Note: the PDK is modified. The flow below ran on ASAP7 with modified .lib files, in which the cells' delays, pin capacitances and power were randomly rescaled. The results are therefore not those of the original ASAP7. The other PDK files (.lef, .gds, wire RC) are unchanged.

--- config.mk ---
export PLATFORM = asap7
export DESIGN_NAME = e203_exu_flush_arb
export DESIGN_NICKNAME = d
export VERILOG_FILES = /design/src/rtl/e203_flush_pkg.sv /design/src/rtl/e203_flush_sat_cnt.sv /design/src/rtl/e203_exu_flush_arb.sv
export SDC_FILE = /design/constraint.sdc
export NUM_CORES = 1
export LEC_CHECK = 0
export BUFFER_PORTS_ARGS = -buffer_cell BUFx3_ASAP7_75t_R
export CORE_MARGIN = 0.75
export CORE_UTILIZATION = 30
export CORNER = TC
export CTS_BUF_LIST = BUFx4_ASAP7_75t_R BUFx8_ASAP7_75t_R
export DETAILED_ROUTE_END_ITERATION = 10
export SETUP_SLACK_MARGIN = 10.0
export SYNTH_ARGS = -nofsm -noshare
export SYNTH_HDL_FRONTEND = slang
export SYNTH_HIERARCHICAL = 1
export SYNTH_MINIMUM_KEEP_SIZE = 0
export SYNTH_SLANG_ARGS = --single-unit
export TC_NLDM_LIB_FILES = /design/modified/asap7sc7p5t_AO_RVT_TT_nldm_211120.lib /design/modified/asap7sc7p5t_INVBUF_RVT_TT_nldm_220122.lib /design/modified/asap7sc7p5t_OA_RVT_TT_nldm_211120.lib /design/modified/asap7sc7p5t_SIMPLE_RVT_TT_nldm_211120.lib /design/modified/asap7sc7p5t_SEQ_RVT_TT_nldm_220123.lib
export TNS_END_PERCENT = 30
--- constraint.sdc ---
# times in ps, capacitances in fF
create_clock -name clk -period 210 [get_ports clk]
set_clock_uncertainty 20 [all_clocks]
set_input_delay 21 -clock clk [delete_from_list [all_inputs] [get_ports clk]]
set_output_delay 21 -clock clk [all_outputs]
set_load 1 [all_outputs]
--- src/rtl/e203_flush_pkg.sv ---
// e203_flush_pkg: shared types and default widths for the EXU flush arbiter.
// Provides the flush source encoding, arbiter state encoding and widths.
package e203_flush_pkg;

    localparam int FLUSH_PC_W  = 32;
    localparam int FLUSH_CNT_W = 16;

    typedef enum logic {
        FLUSH_SRC_BRCH = 1'b0,
        FLUSH_SRC_EXCP = 1'b1
    } flush_src_e;

    typedef enum logic {
        ARB_IDLE,
        ARB_HOLD
    } flush_arb_st_e;

endpackage

--- src/rtl/e203_flush_sat_cnt.sv ---
// e203_flush_sat_cnt: saturating event counter, one per flush source.
// Ports: clk, clr (sync clear), inc (count one event), cnt (current count).
module e203_flush_sat_cnt #(
    parameter int CNT_W = 16
) (
    input  logic             clk,
    input  logic             clr,
    input  logic             inc,
    output logic [CNT_W-1:0] cnt
);

    localparam logic [CNT_W-1:0] CNT_MAX = '1;

    logic [CNT_W-1:0] cnt_q;

    always_ff @(posedge clk) begin
        if (clr) begin
            cnt_q <= '0;
        end else if (inc && (cnt_q != CNT_MAX)) begin
            cnt_q <= cnt_q + CNT_W'(1);
        end
    end

    assign cnt = cnt_q;

endmodule

--- src/rtl/e203_exu_flush_arb.sv ---
// e203_exu_flush_arb: arbitrates the IFU flush port between exception and
// branch requesters (exception wins), holds the winner's target operands
// until the IFU acks, and counts completed flushes per source.
// Ports: clk/rst (sync, active-high); excp_* and brch_* request/operand
// inputs with one-cycle acks; pipe_flush_* request/operands/src to the IFU
// with pipe_flush_ack back; flush_busy stalls commit; *_flush_cnt counters.
module e203_exu_flush_arb
    import e203_flush_pkg::*;
#(
    parameter int PC_W  = FLUSH_PC_W,
    parameter int CNT_W = FLUSH_CNT_W
) (
    input  logic             clk,
    input  logic             rst,
    input  logic             excp_flush_req,
    input  logic [PC_W-1:0]  excp_flush_add_op1,
    input  logic [PC_W-1:0]  excp_flush_add_op2,
    input  logic             brch_flush_req,
    input  logic [PC_W-1:0]  brch_flush_add_op1,
    input  logic [PC_W-1:0]  brch_flush_add_op2,
    output logic             excp_flush_ack,
    output logic             brch_flush_ack,
    output logic             pipe_flush_req,
    output logic [PC_W-1:0]  pipe_flush_add_op1,
    output logic [PC_W-1:0]  pipe_flush_add_op2,
    output logic             pipe_flush_src,
    input  logic             pipe_flush_ack,
    output logic             flush_busy,
    output logic [CNT_W-1:0] excp_flush_cnt,
    output logic [CNT_W-1:0] brch_flush_cnt
);

    flush_arb_st_e   state_q;
    flush_src_e      src_q;
    logic [PC_W-1:0] op1_q;
    logic [PC_W-1:0] op2_q;
    logic            hold;
    logic            ack_fire;

    assign hold     = (state_q == ARB_HOLD);
    assign ack_fire = hold & pipe_flush_ack;

    // Capture only in IDLE; while holding, requester inputs are
    // deliberately ignored so the IFU sees a stable request.
    always_ff @(posedge clk) begin
        if (rst) begin
            state_q <= ARB_IDLE;
            src_q   <= FLUSH_SRC_BRCH;
            op1_q   <= '0;
            op2_q   <= '0;
        end else begin
            unique case (state_q)
                ARB_IDLE: begin
                    if (excp_flush_req) begin
                        state_q <= ARB_HOLD;
                        src_q   <= FLUSH_SRC_EXCP;
                        op1_q   <= excp_flush_add_op1;
                        op2_q   <= excp_flush_add_op2;
                    end else if (brch_flush_req) begin
                        state_q <= ARB_HOLD;
                        src_q   <= FLUSH_SRC_BRCH;
                        op1_q   <= brch_flush_add_op1;
                        op2_q   <= brch_flush_add_op2;
                    end
                end
                ARB_HOLD: begin
                    if (pipe_flush_ack) begin
                        state_q <= ARB_IDLE;
                    end
                end
            endcase
        end
    end

    assign pipe_flush_req     = hold;
    assign flush_busy         = hold;
    assign pipe_flush_add_op1 = op1_q;
    assign pipe_flush_add_op2 = op2_q;
    assign pipe_flush_src     = src_q;

    assign excp_flush_ack = ack_fire & (src_q == FLUSH_SRC_EXCP);
    assign brch_flush_ack = ack_fire & (src_q == FLUSH_SRC_BRCH);

    e203_flush_sat_cnt #(
        .CNT_W (CNT_W)
    ) u_excp_cnt (
        .clk (clk),
        .clr (rst),
        .inc (excp_flush_ack),
        .cnt (excp_flush_cnt)
    );

    e203_flush_sat_cnt #(
        .CNT_W (CNT_W)
    ) u_brch_cnt (
        .clk (clk),
        .clr (rst),
        .inc (brch_flush_ack),
        .cnt (brch_flush_cnt)
    );

endmodule

--- asap7_excerpts/config.mk ---
# Some lines of asap7/config.mk
# A value set with ?= is a default, which the design's own settings replace.
export DONT_USE_CELLS          = *x1p*_ASAP7* *xp*_ASAP7*
export DONT_USE_CELLS          += SDF* ICG*
export IO_PLACER_H             ?= M4
export IO_PLACER_V             ?= M5
export MIN_ROUTING_LAYER       ?= M2
export MIN_CLK_ROUTING_LAYER   ?= M4
export MAX_ROUTING_LAYER       ?= M7
--- asap7_excerpts/tech.lef ---
# Some lines of asap7/lef/asap7_tech_1x_201209.lef
LAYER M2
  TYPE ROUTING ;
  DIRECTION HORIZONTAL ;
  WIDTH 0.018 ;
  PITCH 0.045 0.036 ;
END M2
LAYER M3
  TYPE ROUTING ;
  DIRECTION VERTICAL ;
  PITCH 0.036 ;
  WIDTH 0.018 ;
END M3
LAYER M4
  TYPE ROUTING ;
  DIRECTION HORIZONTAL ;
  PITCH 0.048 ;
  WIDTH 0.024 ;
END M4
LAYER M5
  TYPE ROUTING ;
  DIRECTION VERTICAL ;
  PITCH 0.048 ;
  WIDTH 0.024 ;
END M5
LAYER M6
  TYPE ROUTING ;
  DIRECTION HORIZONTAL ;
  PITCH 0.064 ;
  WIDTH 0.032 ;
END M6
LAYER M7
  TYPE ROUTING ;
  DIRECTION VERTICAL ;
  PITCH 0.064 ;
  WIDTH 0.032 ;
  TYPE ROUTING ;
  DIRECTION VERTICAL ;
END M7
# Some lines of asap7/lef/asap7sc7p5t_28_R_1x_220121a.lef
SITE asap7sc7p5t
  CLASS CORE ;
  SIZE 0.054 BY 0.270 ;
END asap7sc7p5t
--- asap7_excerpts/setRC.tcl ---
# Some lines of asap7/setRC.tcl
# Resistance in kohm and capacitance in fF, per um of wire. Final timing uses extracted values instead.
set_layer_rc -layer M2 -resistance 4.62311E-02 -capacitance 1.84542E-01
set_layer_rc -layer M3 -resistance 3.63251E-02 -capacitance 1.53955E-01
set_layer_rc -layer M4 -resistance 2.03083E-02 -capacitance 1.89434E-01
set_layer_rc -layer M5 -resistance 1.93005E-02 -capacitance 1.71593E-01
set_layer_rc -layer M6 -resistance 1.18619E-02 -capacitance 1.76146E-01
set_layer_rc -layer M7 -resistance 1.25311E-02 -capacitance 1.47030E-01
set_wire_rc -signal -resistance 3.23151E-02 -capacitance 1.73323E-01
set_wire_rc -clock -resistance 5.13971E-02 -capacitance 1.44549E-01
--- asap7_excerpts/modified/cells.lib ---
/* modified .lib (not the original values) */
/* Excerpt of the modified library that the flow read. Cells: for some kinds of gate, the type with
   the most total area after synthesis (run 1). It also covers part of the worst setup path after
   synthesis (run 1). Some of that path's arcs have their delay table, with only the index points
   near the path's slews and loads. Further tables are examples, with their first few index points
   only. Units and nominal conditions, the same in each file, are given once. Other cells,
   attributes and tables are omitted. */
/* /design/modified/asap7sc7p5t_AO_RVT_TT_nldm_211120.lib (modified) */
library (asap7sc7p5t_AO_RVT_TT_nldm_211120) {
  delay_model : table_lookup;
  capacitive_load_unit (1,ff);
  leakage_power_unit : "1pW";
  time_unit : "1ps";
  voltage_unit : "1V";
  input_threshold_pct_fall : 50;
  input_threshold_pct_rise : 50;
  nom_voltage : 0.7;
  output_threshold_pct_fall : 50;
  output_threshold_pct_rise : 50;
  slew_lower_threshold_pct_fall : 10;
  slew_lower_threshold_pct_rise : 10;
  slew_upper_threshold_pct_fall : 90;
  slew_upper_threshold_pct_rise : 90;
  lu_table_template (delay_template_7x7_x1) {
    variable_1 : input_net_transition;
    variable_2 : total_output_net_capacitance;
  }
  cell (AOI21x1_ASAP7_75t_R) {
    area : 0.11664;
    leakage_power () {
      value : 68.5579;
    }
    pin (Y) {
      direction : output;
      function : "(!A1 * !B) + (!A2 * !B)";
      timing () {
        related_pin : "A2";
        timing_sense : negative_unate;
        timing_type : combinational;
        cell_fall (delay_template_7x7_x1) {
          index_1 ("10, 20");
          index_2 ("0.72, 1.44, 2.88");
          values ( \
            "6.13669, 7.57466, 10.395", \
            "7.45613, 9.08575, 12.0365" \
          );
        }
      }
    }
    pin (A1) {
      direction : input;
      capacitance : 1.4574;
    }
    pin (A2) {
      direction : input;
      capacitance : 1.26191;
    }
    pin (B) {
      direction : input;
      capacitance : 1.48602;
    }
  }
}
/* /design/modified/asap7sc7p5t_INVBUF_RVT_TT_nldm_220122.lib (modified) */
library (asap7sc7p5t_INVBUF_RVT_TT_nldm_211120) {
  lu_table_template (delay_template_7x7_x1) {
    variable_1 : input_net_transition;
    variable_2 : total_output_net_capacitance;
  }
  power_lut_template (power_template_7x7_x1) {
    variable_1 : input_transition_time;
    variable_2 : total_output_net_capacitance;
  }
  cell (BUFx12f_ASAP7_75t_R) {
    area : 0.26244;
    leakage_power () {
      value : 581.167;
    }
    pin (Y) {
      direction : output;
      function : "A";
      timing () {
        related_pin : "A";
        timing_sense : positive_unate;
        timing_type : combinational;
        cell_rise (delay_template_7x7_x1) {
          index_1 ("5, 10, 20");
          index_2 ("5.76, 11.52");
          values ( \
            "10.1748, 11.9094", \
            "11.3639, 13.0965", \
            "13.53, 15.2543" \
          );
        }
      }
    }
    pin (A) {
      direction : input;
      capacitance : 3.0926;
    }
  }
  cell (INVx1_ASAP7_75t_R) {
    area : 0.04374;
    leakage_power () {
      value : 33.2532;
    }
    pin (Y) {
      direction : output;
      function : "!A";
      internal_power () {
        related_pin : "A";
        rise_power (power_template_7x7_x1) {
          index_1 ("5, 10");
          index_2 ("0.72, 1.44, 2.88");
          values ( \
            "0.184796, 0.189631, 0.192897", \
            "0.17668, 0.181242, 0.182639" \
          );
        }
      }
    }
    pin (A) {
      direction : input;
      capacitance : 0.564134;
    }
  }
  cell (INVx2_ASAP7_75t_R) {
    area : 0.05832;
    pin (Y) {
      direction : output;
      function : "!A";
      timing () {
        related_pin : "A";
        timing_sense : negative_unate;
        timing_type : combinational;
        cell_rise (delay_template_7x7_x1) {
          index_1 ("20, 40, 80");
          index_2 ("2.88, 5.76, 11.52");
          values ( \
            "11.4108, 16.001, 24.7269", \
            "15.4643, 21.4146, 30.4922", \
            "20.9768, 29.3372, 41.4791" \
          );
        }
      }
    }
    pin (A) {
      direction : input;
      capacitance : 1.08546;
    }
  }
}
/* /design/modified/asap7sc7p5t_OA_RVT_TT_nldm_211120.lib (modified) */
library (asap7sc7p5t_OA_RVT_TT_nldm_211120) {
  lu_table_template (delay_template_7x7_x1) {
    variable_1 : input_net_transition;
    variable_2 : total_output_net_capacitance;
  }
  power_lut_template (power_template_7x7_x1) {
    variable_1 : input_transition_time;
    variable_2 : total_output_net_capacitance;
  }
  cell (OAI22x1_ASAP7_75t_R) {
    area : 0.1458;
    leakage_power () {
      value : 137.236;
    }
    pin (Y) {
      direction : output;
      function : "(!A1 * !A2) + (!B1 * !B2)";
      timing () {
        related_pin : "A1";
        timing_sense : negative_unate;
        timing_type : combinational;
        cell_rise (delay_template_7x7_x1) {
          index_1 ("5, 10, 20");
          index_2 ("0.72, 1.44, 2.88");
          values ( \
            "7.02039, 9.03013, 12.9542", \
            "7.86733, 9.88305, 13.8392", \
            "9.41977, 11.6196, 15.5978" \
          );
        }
      }
      internal_power () {
        related_pin : "B2";
        when : "(!A1 * A2 * !B1)";
        rise_power (power_template_7x7_x1) {
          index_1 ("5, 10, 20");
          index_2 ("0.72, 1.44");
          values ( \
            "0.559005, 0.560225", \
            "0.550156, 0.550369", \
            "0.542701, 0.545647" \
          );
        }
      }
    }
    pin (A1) {
      direction : input;
      capacitance : 1.07027;
    }
    pin (A2) {
      direction : input;
      capacitance : 1.2082;
    }
    pin (B1) {
      direction : input;
      capacitance : 0.978748;
    }
    pin (B2) {
      direction : input;
      capacitance : 1.12179;
    }
  }
}
/* /design/modified/asap7sc7p5t_SIMPLE_RVT_TT_nldm_211120.lib (modified) */
library (asap7sc7p5t_SIMPLE_RVT_TT_nldm_211120) {
  lu_table_template (delay_template_7x7_x1) {
    variable_1 : input_net_transition;
    variable_2 : total_output_net_capacitance;
  }
  cell (AND3x1_ASAP7_75t_R) {
    area : 0.08748;
    pin (Y) {
      direction : output;
      function : "(A * B * C)";
      timing () {
        related_pin : "A";
        timing_sense : positive_unate;
        timing_type : combinational;
        cell_rise (delay_template_7x7_x1) {
          index_1 ("20, 40");
          index_2 ("5.76, 11.52");
          values ( \
            "28.3546, 41.8589", \
            "31.3562, 44.8383" \
          );
        }
      }
    }
    pin (A) {
      direction : input;
      capacitance : 0.636935;
    }
    pin (B) {
      direction : input;
      capacitance : 0.597256;
    }
    pin (C) {
      direction : input;
      capacitance : 0.596473;
    }
  }
  cell (AND4x1_ASAP7_75t_R) {
    area : 0.10206;
    leakage_power () {
      value : 70.0171;
    }
    pin (Y) {
      direction : output;
      function : "(A * B * C * D)";
    }
    pin (A) {
      direction : input;
      capacitance : 0.64219;
    }
    pin (B) {
      direction : input;
      capacitance : 0.596723;
    }
    pin (C) {
      direction : input;
      capacitance : 0.593248;
    }
    pin (D) {
      direction : input;
      capacitance : 0.613201;
    }
  }
  cell (AND4x2_ASAP7_75t_R) {
    area : 0.11664;
    pin (Y) {
      direction : output;
      function : "(A * B * C * D)";
      timing () {
        related_pin : "C";
        timing_sense : positive_unate;
        timing_type : combinational;
        cell_rise (delay_template_7x7_x1) {
          index_1 ("10, 20");
          index_2 ("1.44, 2.88");
          values ( \
            "21.5104, 24.2998", \
            "22.59, 25.3856" \
          );
        }
      }
    }
    pin (A) {
      direction : input;
      capacitance : 0.64163;
    }
    pin (B) {
      direction : input;
      capacitance : 0.595247;
    }
    pin (C) {
      direction : input;
      capacitance : 0.592578;
    }
    pin (D) {
      direction : input;
      capacitance : 0.611081;
    }
  }
  cell (AND5x1_ASAP7_75t_R) {
    area : 0.11664;
    pin (Y) {
      direction : output;
      function : "(A * B * C * D * E)";
      timing () {
        related_pin : "C";
        timing_sense : positive_unate;
        timing_type : combinational;
        cell_rise (delay_template_7x7_x1) {
          index_1 ("10, 20, 40");
          index_2 ("5.76, 11.52");
          values ( \
            "35.4885, 49.377", \
            "36.6338, 50.5198", \
            "38.7611, 52.6601" \
          );
        }
      }
    }
    pin (A) {
      direction : input;
      capacitance : 0.55669;
    }
    pin (B) {
      direction : input;
      capacitance : 0.505075;
    }
    pin (C) {
      direction : input;
      capacitance : 0.504073;
    }
    pin (D) {
      direction : input;
      capacitance : 0.505627;
    }
    pin (E) {
      direction : input;
      capacitance : 0.545426;
    }
  }
  cell (NAND2x1_ASAP7_75t_R) {
    area : 0.08748;
    leakage_power () {
      value : 37.4066;
    }
    pin (Y) {
      direction : output;
      function : "(!A) + (!B)";
      timing () {
        related_pin : "A";
        timing_sense : negative_unate;
        timing_type : combinational;
        cell_rise (delay_template_7x7_x1) {
          index_1 ("5, 10");
          index_2 ("0.72, 1.44");
          values ( \
            "6.64134, 8.53843", \
            "7.7392, 9.69856" \
          );
        }
      }
    }
    pin (A) {
      direction : input;
      capacitance : 1.32685;
    }
    pin (B) {
      direction : input;
      capacitance : 1.32704;
    }
  }
  cell (NOR2x2_ASAP7_75t_R) {
    area : 0.1458;
    leakage_power () {
      value : 103.399;
    }
    pin (Y) {
      direction : output;
      function : "(!A * !B)";
      timing () {
        related_pin : "B";
        timing_sense : negative_unate;
        timing_type : combinational;
        cell_rise (delay_template_7x7_x1) {
          index_1 ("10, 20, 40");
          index_2 ("1.44, 2.88, 5.76");
          values ( \
            "9.89096, 12.8734, 18.6496", \
            "12.4282, 16.01, 21.7877", \
            "15.8227, 20.4957, 27.949" \
          );
        }
      }
    }
    pin (A) {
      direction : input;
      capacitance : 1.81494;
    }
    pin (B) {
      direction : input;
      capacitance : 1.92778;
    }
  }
  cell (OR4x1_ASAP7_75t_R) {
    area : 0.10206;
    leakage_power () {
      value : 33.7542;
    }
    pin (Y) {
      direction : output;
      function : "(A) + (B) + (C) + (D)";
      timing () {
        related_pin : "A";
        timing_sense : positive_unate;
        timing_type : combinational;
        cell_rise (delay_template_7x7_x1) {
          index_1 ("5, 10");
          index_2 ("0.72, 1.44, 2.88");
          values ( \
            "7.82797, 9.60608, 12.9834", \
            "8.81101, 10.5807, 13.9612" \
          );
        }
      }
    }
    pin (A) {
      direction : input;
      capacitance : 0.709448;
    }
    pin (B) {
      direction : input;
      capacitance : 0.656707;
    }
    pin (C) {
      direction : input;
      capacitance : 0.651855;
    }
    pin (D) {
      direction : input;
      capacitance : 0.675006;
    }
  }
  cell (XNOR2x1_ASAP7_75t_R) {
    area : 0.17496;
    leakage_power () {
      value : 123.144;
    }
    pin (Y) {
      direction : output;
      function : "(A * B) + (!A * !B)";
      timing () {
        related_pin : "A";
        timing_sense : positive_unate;
        timing_type : combinational;
        when : "B";
        cell_rise (delay_template_7x7_x1) {
          index_1 ("5, 10, 20");
          index_2 ("0.72, 1.44, 2.88");
          values ( \
            "11.055, 12.3012, 14.2898", \
            "11.8783, 13.0697, 15.104", \
            "13.6737, 14.8591, 16.9173" \
          );
        }
      }
    }
    pin (A) {
      direction : input;
      capacitance : 1.50436;
    }
    pin (B) {
      direction : input;
      capacitance : 1.50119;
    }
  }
}
/* /design/modified/asap7sc7p5t_SEQ_RVT_TT_nldm_220123.lib (modified) */
library (asap7sc7p5t_SEQ_RVT_TT_nldm_220123) {
  lu_table_template (delay_template_7x7) {
    variable_1 : input_net_transition;
    variable_2 : total_output_net_capacitance;
  }
  power_lut_template (passive_power_template_7x1) {
    variable_1 : input_transition_time;
  }
  cell (DFFHQNx1_ASAP7_75t_R) {
    area : 0.2916;
    leakage_power () {
      value : 103.382;
    }
    pin (QN) {
      direction : output;
      function : "IQN";
      timing () {
        related_pin : "CLK";
        timing_sense : non_unate;
        timing_type : rising_edge;
        cell_fall (delay_template_7x7) {
          index_1 ("5, 10");
          index_2 ("1.44, 2.88, 5.76");
          values ( \
            "32.9089, 38.3142, 46.3913", \
            "34.0382, 39.444, 47.5214" \
          );
        }
      }
    }
    pin (CLK) {
      direction : input;
      capacitance : 0.474736;
      internal_power () {
        when : "(!D * !QN)";
        fall_power (passive_power_template_7x1) {
          index_1 ("5, 10");
          values ( \
            "0.636959, 0.63315" \
          );
        }
      }
    }
    pin (D) {
      direction : input;
      capacitance : 0.558822;
    }
    ff (IQN,IQNN) {
      clocked_on : "CLK";
      next_state : "!D";
    }
  }
}
The following results are with the modified .lib, not the original.
# Yosys cells after proc, flatten, opt, wreduce, memory -nomap -nowiden
# Cells that the tools add are included.
[word_totals] ff_bits=98 inputBits=133 out_inout_bits=101 elab_cells=29
[op_classes] addsub=2 eq_ne=2 n_mux=10 n_bitwise=5 n_reduce_logical=4
[ops] operator="$mux W32" count=4
[ops] operator="$add A16 B1 Y16 const B" count=2
[ops] operator="$ne A16 B16 Y1 const B" count=2
[ops] operator="$mux W1" count=5
[ops] operator="$and A1 B1 Y1" count=3
[ops] operator="$logic_and A1 B1 Y1" count=2
[ops] operator="$not A1 Y1" count=2
[ops] operator="$pmux W1 S2" count=1
[ops] operator="$reduce_and A2 Y1" count=1
[ops] operator="$reduce_bool A2 Y1" count=1

# Logic depth before layout (Yosys ltp)
# Gate-level depths: netlist (run 1).
[depth] ltp_word=3 ltp_mapped=6 depth_no_buf=6

# Modules after synthesis
# Netlist (run 1), hierarchy kept.
[modules_own_cells] module="e203_exu_flush_arb" n_inst=1 cells_per_inst=428 area_each_um2=50.972 seq_area_each_um2=19.246
[modules_own_cells] module="e203_flush_sat_cnt" n_inst=2 cells_per_inst=94 area_each_um2=13.093 seq_area_each_um2=4.666

# Worst setup path after synthesis (run 1)
# Ideal clock, no wire load.
[synth_timing] path_kind="register -> register" startpoint="reg state_q, in the netlist flush_busy" endpoint="reg u_brch_cnt.cnt_q[15], in the netlist u_brch_cnt/cnt[15]" setup_time_ps=12.9 t_arrival_ps=165.4 required_ps=177.1 path_slack_ps=11.7 stages_incl_launch_ff=7 n_path_buf=0 synth_period_minus_slack_ps=198.3 path_cell_list="DFFHQNx1 > INVx2 > AND3x1 > AND5x1 > AND4x2 > AOI21x1 > NOR2x2"
[synth_via] elab_chain_len=3
[synth_rtl] element="start, declared" line_no="e203_exu_flush_arb.sv:33" rtl="flush_arb_st_e state_q;"
[synth_rtl] element="start signal, assigned" line_no="e203_exu_flush_arb.sv:47" rtl="state_q <= ARB_IDLE;"
[synth_rtl] element="start signal, assigned" line_no="e203_exu_flush_arb.sv:55" rtl="state_q <= ARB_HOLD;"
[synth_rtl] element="start signal, assigned" line_no="e203_exu_flush_arb.sv:60" rtl="state_q <= ARB_HOLD;"
[synth_rtl] element="$and A1 B1 Y1" line_no="e203_exu_flush_arb.sv:41" rtl="assign ack_fire = hold & pipe_flush_ack;"
[synth_rtl] element="$and A1 B1 Y1" line_no="e203_exu_flush_arb.sv:82" rtl="assign brch_flush_ack = ack_fire & (src_q == FLUSH_SRC_BRCH);"
[synth_rtl] element="net brch_flush_ack" line_no="e203_exu_flush_arb.sv:22" rtl="output logic brch_flush_ack,"
[synth_rtl] element="$logic_and A1 B1 Y1" line_no="e203_flush_sat_cnt.sv:19" rtl="end else if (inc && (cnt_q != CNT_MAX)) begin"
[synth_rtl] element="end signal, assigned" line_no="e203_flush_sat_cnt.sv:20" rtl="cnt_q <= cnt_q + CNT_W'(1);"
[synth_rtl] element="end, declared" line_no="e203_flush_sat_cnt.sv:14" rtl="logic [CNT_W-1:0] cnt_q;"
# The timed path passes the listed nets, and every way through them passes these cells.
# A chain may end at the register's enable or synchronous reset.

# Worst setup path after layout (run 1)
[layout_timing] startpoint="reg state_q, in the netlist flush_busy" endpoint="reg u_excp_cnt.cnt_q[13], in the netlist u_excp_cnt/cnt[13]"
[layout_via] elab_chain_len=3
[layout_rtl] element="$and A1 B1 Y1" line_no="e203_exu_flush_arb.sv:41"
[layout_rtl] element="$and A1 B1 Y1" line_no="e203_exu_flush_arb.sv:81" rtl="assign excp_flush_ack = ack_fire & (src_q == FLUSH_SRC_EXCP);"
[layout_rtl] element="$logic_and A1 B1 Y1" line_no="e203_flush_sat_cnt.sv:19"
[layout_rtl] element="end signal, assigned" line_no="e203_flush_sat_cnt.sv:20"
[layout_rtl] element="end, declared" line_no="e203_flush_sat_cnt.sv:14"
# No other way between the ends.

# Use of the excerpt's cells after synthesis (run 1)
[synth_cell_usage] lib_cell="DFFHQNx1" count=98 area_um2=28.577
[synth_cell_usage] lib_cell="OAI22x1" count=64 area_um2=9.331
[synth_cell_usage] lib_cell="INVx1" count=160 area_um2=6.998
[synth_cell_usage] lib_cell="NAND2x1" count=65 area_um2=5.686
[synth_cell_usage] lib_cell="XNOR2x1" count=22 area_um2=3.849
[synth_cell_usage] lib_cell="NOR2x2" count=23 area_um2=3.353
[synth_cell_usage] lib_cell="BUFx12f" count=6 area_um2=1.575
[synth_cell_usage] lib_cell="AND4x1" count=12 area_um2=1.225
[synth_cell_usage] lib_cell="AOI21x1" count=8 area_um2=0.933
[synth_cell_usage] lib_cell="AND3x1" count=10 area_um2=0.875
[synth_cell_usage] lib_cell="OR4x1" count=6 area_um2=0.612
[synth_cell_usage] lib_cell="AND5x1" count=4 area_um2=0.467
[synth_cell_usage] lib_cell="AND4x2" count=2 area_um2=0.233
[synth_cell_usage] lib_cell="INVx2" count=3 area_um2=0.175
[synth_cell_usage] lib_cell="types not in the excerpt (12)" count=133 area_um2=13.268
[synth_cell_usage] lib_cell="all cells" count=616 area_um2=77.157

# Slew, load and delay along the worst setup path after synthesis (run 1)
# Ideal clock, no wire load.
[synth_path_start] path_kind="register -> register" launch_clk_at_ps=0.0
[synth_arcs] lib_cell="DFFHQNx1" pins="CLK -> QN" edges="rise -> fall" in_slew_ps=0.0 load_cap_fF=4.54 arc_delay_ps=41.8 t_out_ps=41.8
[synth_arcs] lib_cell="INVx2" pins="A -> Y" edges="fall -> rise" in_slew_ps=29.5 load_cap_fF=5.52 arc_delay_ps=18.1 t_out_ps=60.0
[synth_arcs] lib_cell="AND3x1" pins="A -> Y" edges="rise -> rise" in_slew_ps=23.0 load_cap_fF=7.24 arc_delay_ps=32.3 t_out_ps=92.3
[synth_arcs] lib_cell="AND5x1" pins="C -> Y" edges="rise -> rise" in_slew_ps=40.0 load_cap_fF=2.31 arc_delay_ps=30.4 t_out_ps=122.7
[synth_arcs] lib_cell="AND4x2" pins="C -> Y" edges="rise -> rise" in_slew_ps=17.8 load_cap_fF=2.75 arc_delay_ps=24.9 t_out_ps=147.6
[synth_arcs] lib_cell="AOI21x1" pins="A2 -> Y" edges="rise -> fall" in_slew_ps=13.6 load_cap_fF=1.92 arc_delay_ps=9.1 t_out_ps=156.7
[synth_arcs] lib_cell="NOR2x2" pins="B -> Y" edges="fall -> rise" in_slew_ps=13.2 load_cap_fF=0.56 arc_delay_ps=8.8 t_out_ps=165.4
[synth_path_end] t_arrival_ps=165.4 required_ps=177.1 path_slack_ps=11.7

The following results are with the modified .lib, not the original.
==> results of run 1 <==
[power by group]
part	switching, W	internal, W	total, W	leakage (nW)
sequential	0.0000213	0.000656	0.000677	9.82
combinational	0.000186	0.000343	0.000529	68.3
clock	0.000201	0.000125	0.000326	1.18
[state kept, by name (all words and copies together) (netlist names)]
register and count:
pipe_flush_add_op2 32, u_excp_cnt/cnt 16, pipe_flush_add_op1 32, pipe_flush_src 1, u_brch_cnt/cnt 16, flush_busy 1
[how the worst max path moves through the flow]
stage / start / end / slack [ps] / cells past startpoint
2_1_floorplan: flush_busy / u_brch_cnt/cnt[15] / 12 / 6
3_3_place_gp: u_brch_cnt/cnt[4] / u_brch_cnt/cnt[3] / 22 / 5
3_5_place_dp: u_brch_cnt/cnt[4] / u_brch_cnt/cnt[3] / 21 / 5
4_1_cts: flush_busy / brch_flush_ack / 14 / 4
5_1_grt: flush_busy / brch_flush_ack / 12 / 4
6_report: flush_busy / u_excp_cnt/cnt[13] / 18 / 7
[cell usage in the layout, fill, tap and decap left out, drive strengths merged]
cell type	Yosys	routed
OR3	5	5
BUF	35	652
OAI21	1	1
NOR2	41	41
OA21	64	64
XNOR2	26	26
OAI22	64	64
CKINVDC	0	2
DFFHQN	98	98
INV	163	167
NOR3	4	4
AO21	2	2
OR4	6	6
OR5	2	2
AOI21	8	8
NAND2	65	65
AND5	4	4
AND3	14	14
AND4	14	14
[Yosys cell counts]
cell type	number	share of area, %
AND3x1	10	1.1
AND4x2	2	0.30
NAND2x1	65	7.4
BUFx6f	3	0.57
AOI21x1	8	1.2
BUFx12f	6	2.0
OA21x2	64	8.5
OR3x1	5	0.57
AO21x1	2	0.23
XNOR2x2	4	0.83
NOR2x2	23	4.3
AND4x1	12	1.6
BUFx3	12	1.4
DFFHQNx1	98	37
AND3x2	4	0.53
BUFx2	14	1.3
OAI22x1	64	12
INVx2	3	0.23
INVx1	160	9.1
AND5x1	4	0.60
OR4x1	6	0.79
OAI21x1	1	0.15
NOR3x1	4	0.83
OR5x1	2	0.30
XNOR2x1	22	5.0
NOR2x1	18	2.0
[metrics by stage]
step	instance area [um^2]	setup slack (ps)	std cells	hold slack, ps	utilization (%)
finish	129	18.3	1357	1.67	50.8
global route	129	12.3	1357	0.972	50.8
CTS	115	14.0	1158	-24.8	45.1
detailed placement	98.6	21.2	946	12.1	38.7
global placement	98.6	21.7	946	12.0	38.7
floorplan	77.2	11.7	616	-2.51	-
[worst min-delay path, cell delays in order]
cell     delay [ps]
BUFx3            10
INVx1             5
OA21x2           13
BUFx2            11
OAI22x1           5
BUFx2            11
[cell type report]
cell class                 count  area (um^2)
fill                        1219          125
timing repair buffer         643         51.0
multi-input combinational    320         37.3
sequential                    98         28.6
inverter                     163         7.19
tap                          118         3.44
clock inverter                 6        0.962
clock buffer                   9        0.919
[repair_timing]
action,in CTS,in global routing
gates resized for setup,0,1
endpoints found under the hold margin,66,66
endpoints found under the setup margin,0,1
setup buffers,0,2
hold buffers,197,197
[kinds of logic after synthesis]
group | after synthesis
simple gates | 155
buf+inv | 198
xor+xnor | 26
flops | 98
compound gates | 139
[routing by layer]
metal / part of all wire, % / vias to the layer above / global-route usage (%) / wire length (um)
M1: - / 3140 / - / -
M5: 5.1 / 0 / 2.97 / 109
M4: 10 / 136 / 3.12 / 212
M2: 35 / 3819 / 15.2 / 743
M3: 50 / 433 / 14.8 / 1060
M6: 0 / 0 / 0 / 0
M7: 0 / - / 0 / 0
==> qor.csv, run 1 <==
stage,metric,value,unit
clock_tree,cts_buffers,9,
synth,synth_compound_area_share,22.1,%
run_status,status,finished clean,
sta,setup_tns,0,ps
setup_path,r2r_cells,7,
power_and_ir_drop,powerDensity,11800,mW/mm^2
setup_path,critPathMaxFanout,5,
global_route,grt_pass1_vias,6579,
sta,setup_viol,0,
setup_path,arrival,212,ps
routing,wirelength,2120,um
sta,fin_crit,192,ps
layout,num_antenna_cells,0,
sta,relSlewSlack,67.6,%
setup_path,worstSetupEndpointType,flop,
synth,synth_cell_types,26,
clock_tree,insertion_delay,46,ps
layout,area_growth_syn_to_layout,67.8,%
setup_path,worstPathRequired,230,ps
synth,synthSimpleGateAreaFrac,20.4,%
global_route,grt.overflow.total,0,
global_route,grt_max_degree,49,
worst_hold_path,min_from,brch_flush_add_op1[17],
routing,drtIter0Drc,128,
clock_tree,clkSinkCount,98,
setup_path,cp-start-kind,flop,
die,initial_core_util,30.3,%
synth,netlist_area,77.2,um^2
die,rows,59,
routing,ant_nets,0,
synth,avgSynthCellArea,0.125,um^2
setup_path,critical_path_buf_inv_count,2,
routing,wire_per_inst,1.56,um
die,die_y,17.5,um
die,pin_count,234,
synth,yosysSeqAreaShare,37.0,%
worst_hold_path,hold_class,in2reg,
placement,gp_congestion,0.538,
synth,synth_xor_area_share,5.82,%
sta,max_freq,5220,MHz
synth,ys_ff_latch,98,
flow_run,drv_cap,0,
setup_path,cp_slowest_cell,DFFHQNx1,
clock_tree,cts_tree,built,
sta,hold_viol_final,0,
clock_tree,cts_root_buf,BUFx4,
clock_tree,clkTransAtPathRegs,19,ps
setup_path,r2r_setup_slack,18,ps
sta,fin_crit_sh,91.3,%
synth,netlist_instances,616,
worst_hold_path,min_to,pipe_flush_add_op1[17],
placement,port_buffers,233,
clock_tree,cts_buffer_depth,2,
setup_path,rr_startpoint,flush_busy,
die,fp.dieW,17.5,um
power_and_ir_drop,total_power,0.00153,W
global_route,grt_pass1_wl,2950,um
power_and_ir_drop,vdd_drop_max,4490,uV
synth,synth_nets,749,
worst_hold_path,hold_depth,6,
synth,yosys_warnings,34,
die,core-area,255,um^2
placement,dp_hpwl,1300,um
routing,drt-pass1-iter-count,4,
power_and_ir_drop,power_leakage,79.3,nW
global_route,grtUsageTotal,7.37,%
setup_path,slowest_delay,40,ps
synth,synth_adder_area_share,0,%
sta,slew_violations,0,
clock_tree,cts.htree.levels,3,
setup_path,r2r-end,u_excp_cnt/cnt[13],
routing,drt-vias-per-instance,5.55,
setup_path,crit_chain,"INVx3, BUFx3, AND3x1, AND5x1, AND4x2, XNOR2x1, NOR2x2",
setup_path,critical_path_class,reg2reg,
synth,synth_comb_area_leader,compound AO/OA/AOI/OAI gates,
die,die_area,308,um^2
layout,drive_gt1_share,61.2,%
layout,nNetsFinal,1368,
setup_path,cp_top_family,simple AND/OR/NAND/NOR gates,
routing,vias,7528,
sta,worst_pin_slew,104,ps
routing,drc,0,
sta,rsz0062_at_grt,false,
No activity file was read; power rests on OpenSTA's default activity.
==> run 2: changes to the inputs <==
- BUFFER_PORTS_ARGS: -buffer_cell BUFx3_ASAP7_75t_R -> -buffer_cell BUFx2_ASAP7_75t_R
The following results are with the modified .lib, not the original.
==> qor.csv, run 2 (synthesis results as in run 1) <==
stage,metric,value,unit,change
layout,nFillCells,1221,,+0.16%
power_and_ir_drop,power_leakage,71.4,nW,-10%
setup_path,r2r_cells,5,,-2
placement,port_buffers,233,,unchanged
setup_path,worstSetupEndpointType,output port,,
layout,drive_gt1_share,60.7,%,-0.53 points
global_route,grt_pass1_vias,6586,,+0.11%
routing,drtIter0Drc,121,,-5.5%
clock_tree,clkTransAtPathRegs,21,ps,about the same
global_route,grt_pass1_wl,2890,um,-2.0%
clock_tree,insertion_delay,46,ps,about the same
clock_tree,cts_buffer_depth,2,,unchanged
sta,slew_violations,0,,unchanged
layout,nNetsFinal,1358,,-0.73%
die,die_area,308,um^2,unchanged
global_route,grt.overflow.total,0,,unchanged
sta,max_freq,5310,MHz,+1.7%
sta,rsz0062_at_grt,false,,
routing,wire_per_inst,1.55,um,-0.85%
routing,drt-pass1-iter-count,3,,-1
die,rows,59,,unchanged
clock_tree,cts_root_buf,BUFx4,,
power_and_ir_drop,powerDensity,11800,mW/mm^2,about the same
sta,worst_pin_slew,99.6,ps,-4.19 ps
setup_path,r2r-end,u_brch_cnt/cnt[3],,
sta,hold_viol_final,0,,unchanged
routing,drt-vias-per-instance,5.59,,+0.85%
clock_tree,clkSinkCount,98,,unchanged
routing,drc,0,,unchanged
layout,num_antenna_cells,0,,unchanged
placement,gp_congestion,0.545,,+1.2%
routing,vias,7542,,+0.19%
setup_path,r2r_setup_slack,22,ps,+4 ps
die,core-area,255,um^2,unchanged
sta,fin_crit,188,ps,-3.29 ps
clock_tree,cts_buffers,9,,unchanged
global_route,grtUsageTotal,7.21,%,-0.16 points
setup_path,cp-start-kind,flop,,
layout,layout_commonest_cell,BUFx2,,
worst_hold_path,min_from,brch_flush_add_op2[18],,
global_route,grt_max_degree,47,,-4.1%
die,fp.dieW,17.5,um,unchanged
sta,relSlewSlack,68.9,%,+1.3 points
worst_hold_path,hold_class,in2reg,,
setup_path,critPathMaxFanout,8,,+3
power_and_ir_drop,total_power,0.00148,W,-3.6%
layout,area_growth_syn_to_layout,61.7,%,
routing,ant_nets,0,,unchanged
sta,setup_viol,0,,unchanged
power_and_ir_drop,vdd_drop_max,4100,uV,-8.5%
sta,fin_crit_sh,89.7,%,-1.6 points
sta,setup_tns,0,ps,unchanged
flow_run,drv_cap,0,,unchanged
clock_tree,cts.htree.levels,3,,unchanged
die,initial_core_util,30.3,%,unchanged
worst_hold_path,hold_depth,6,,unchanged
placement,dp_hpwl,1280,um,-1.3%
die,die_y,17.5,um,unchanged
clock_tree,cts_tree,built,,
setup_path,worstPathRequired,169,ps,-61 ps
layout,layout_common_cells,"618 x BUFx2, 163 x INVx1, 98 x DFFHQNx1, 65 x NAND2x1",,
run_status,status,finished clean,,
setup_path,arrival,147,ps,-64 ps
routing,wirelength,2090,um,-1.5%
setup_path,rr_startpoint,u_brch_cnt/cnt[4],,
die,pin_count,234,,unchanged
worst_hold_path,min_to,pipe_flush_add_op2[18],,
setup_path,critical_path_class,reg2out,,
-- run 2: cell types whose count changed in the layout (fill, tap and decap cells not counted) --
| cell | change |
|---|---|
| INVx2 | -2 |
| CKINVDCx5p33 | -2 |
| INVx1 | +3 |
| INVx4 | +4 |
| BUFx2 | +224 |
| BUFx6f | +1 |
| BUFx10 | -1 |
| INVx5 | -2 |
| BUFx3 | -234 |
-- run 2: metal layers --
| layer | routed length [um] | global-route usage, % |
|---|---|---|
| M2 | 725 | 14.7 |
| M3 | 1050 | 14.5 |
| M4 | 211 | 3.03 |
| M5 | 104 | 3.19 |
| M6 | 0 | 0 |
| M7 | 0 | 0 |
-- run 2: what timing repair did --
action	4_1_cts	5_1_grt
endpoints found under the setup margin	0	1
setup buffers	0	2
resized for setup	0	1
hold buffers	197	189
hold endpoints to repair	66	66
-- run 2: area by class of cell --
type	instances	area, um^2	area share, %
timing repair buffer	633	46.8	37.5
multi-input combinational	320	37.3	29.9
sequential	98	28.6	22.9
inverter	163	7.19	5.76
tap	118	3.44	2.76
clock buffer	9	0.919	0.736
clock inverter	7	0.481	0.386
-- run 2: worst max-delay path by stage --
| stage | startpoint | endpoint | slack [ps] |
|---|---|---|---|
| after global placement | u_brch_cnt/cnt[4] | u_brch_cnt/cnt[3] | 22 |
| after floorplan | flush_busy | u_brch_cnt/cnt[15] | 12 |
| after CTS | flush_busy | brch_flush_ack | 13 |
| after global routing | flush_busy | brch_flush_ack | 14 |
| final | flush_busy | brch_flush_ack | 22 |
| after detailed placement | u_brch_cnt/cnt[4] | u_brch_cnt/cnt[3] | 21 |
-- run 2: power breakdown --
part,leakage [nW],switching [W],internal (W)
sequential,9.82,0.0000217,0.000657
clock,1.08,0.000193,0.000119
combinational,60.5,0.000181,0.000306
-- run 2: per-stage QoR --
stage	setup WS, ps	hold slack, ps	util, %	cell area (um^2)	std cells
finish	21.6	3.80	49.0	125	1348
CTS	13.3	-23.2	43.5	111	1157
global route	13.8	0.971	49.0	125	1348
global placement	22.3	12.0	37.3	95.0	944
detailed placement	21.3	12.3	37.3	95.0	944
floorplan	11.7	-2.51	-	77.2	616
-- run 2: worst max-delay path, cell delays in order, from the launching register on --
cell	delay, ps
DFFHQNx1	40
INVx3	11
AND3x1	19
BUFx3	18
BUFx2	14
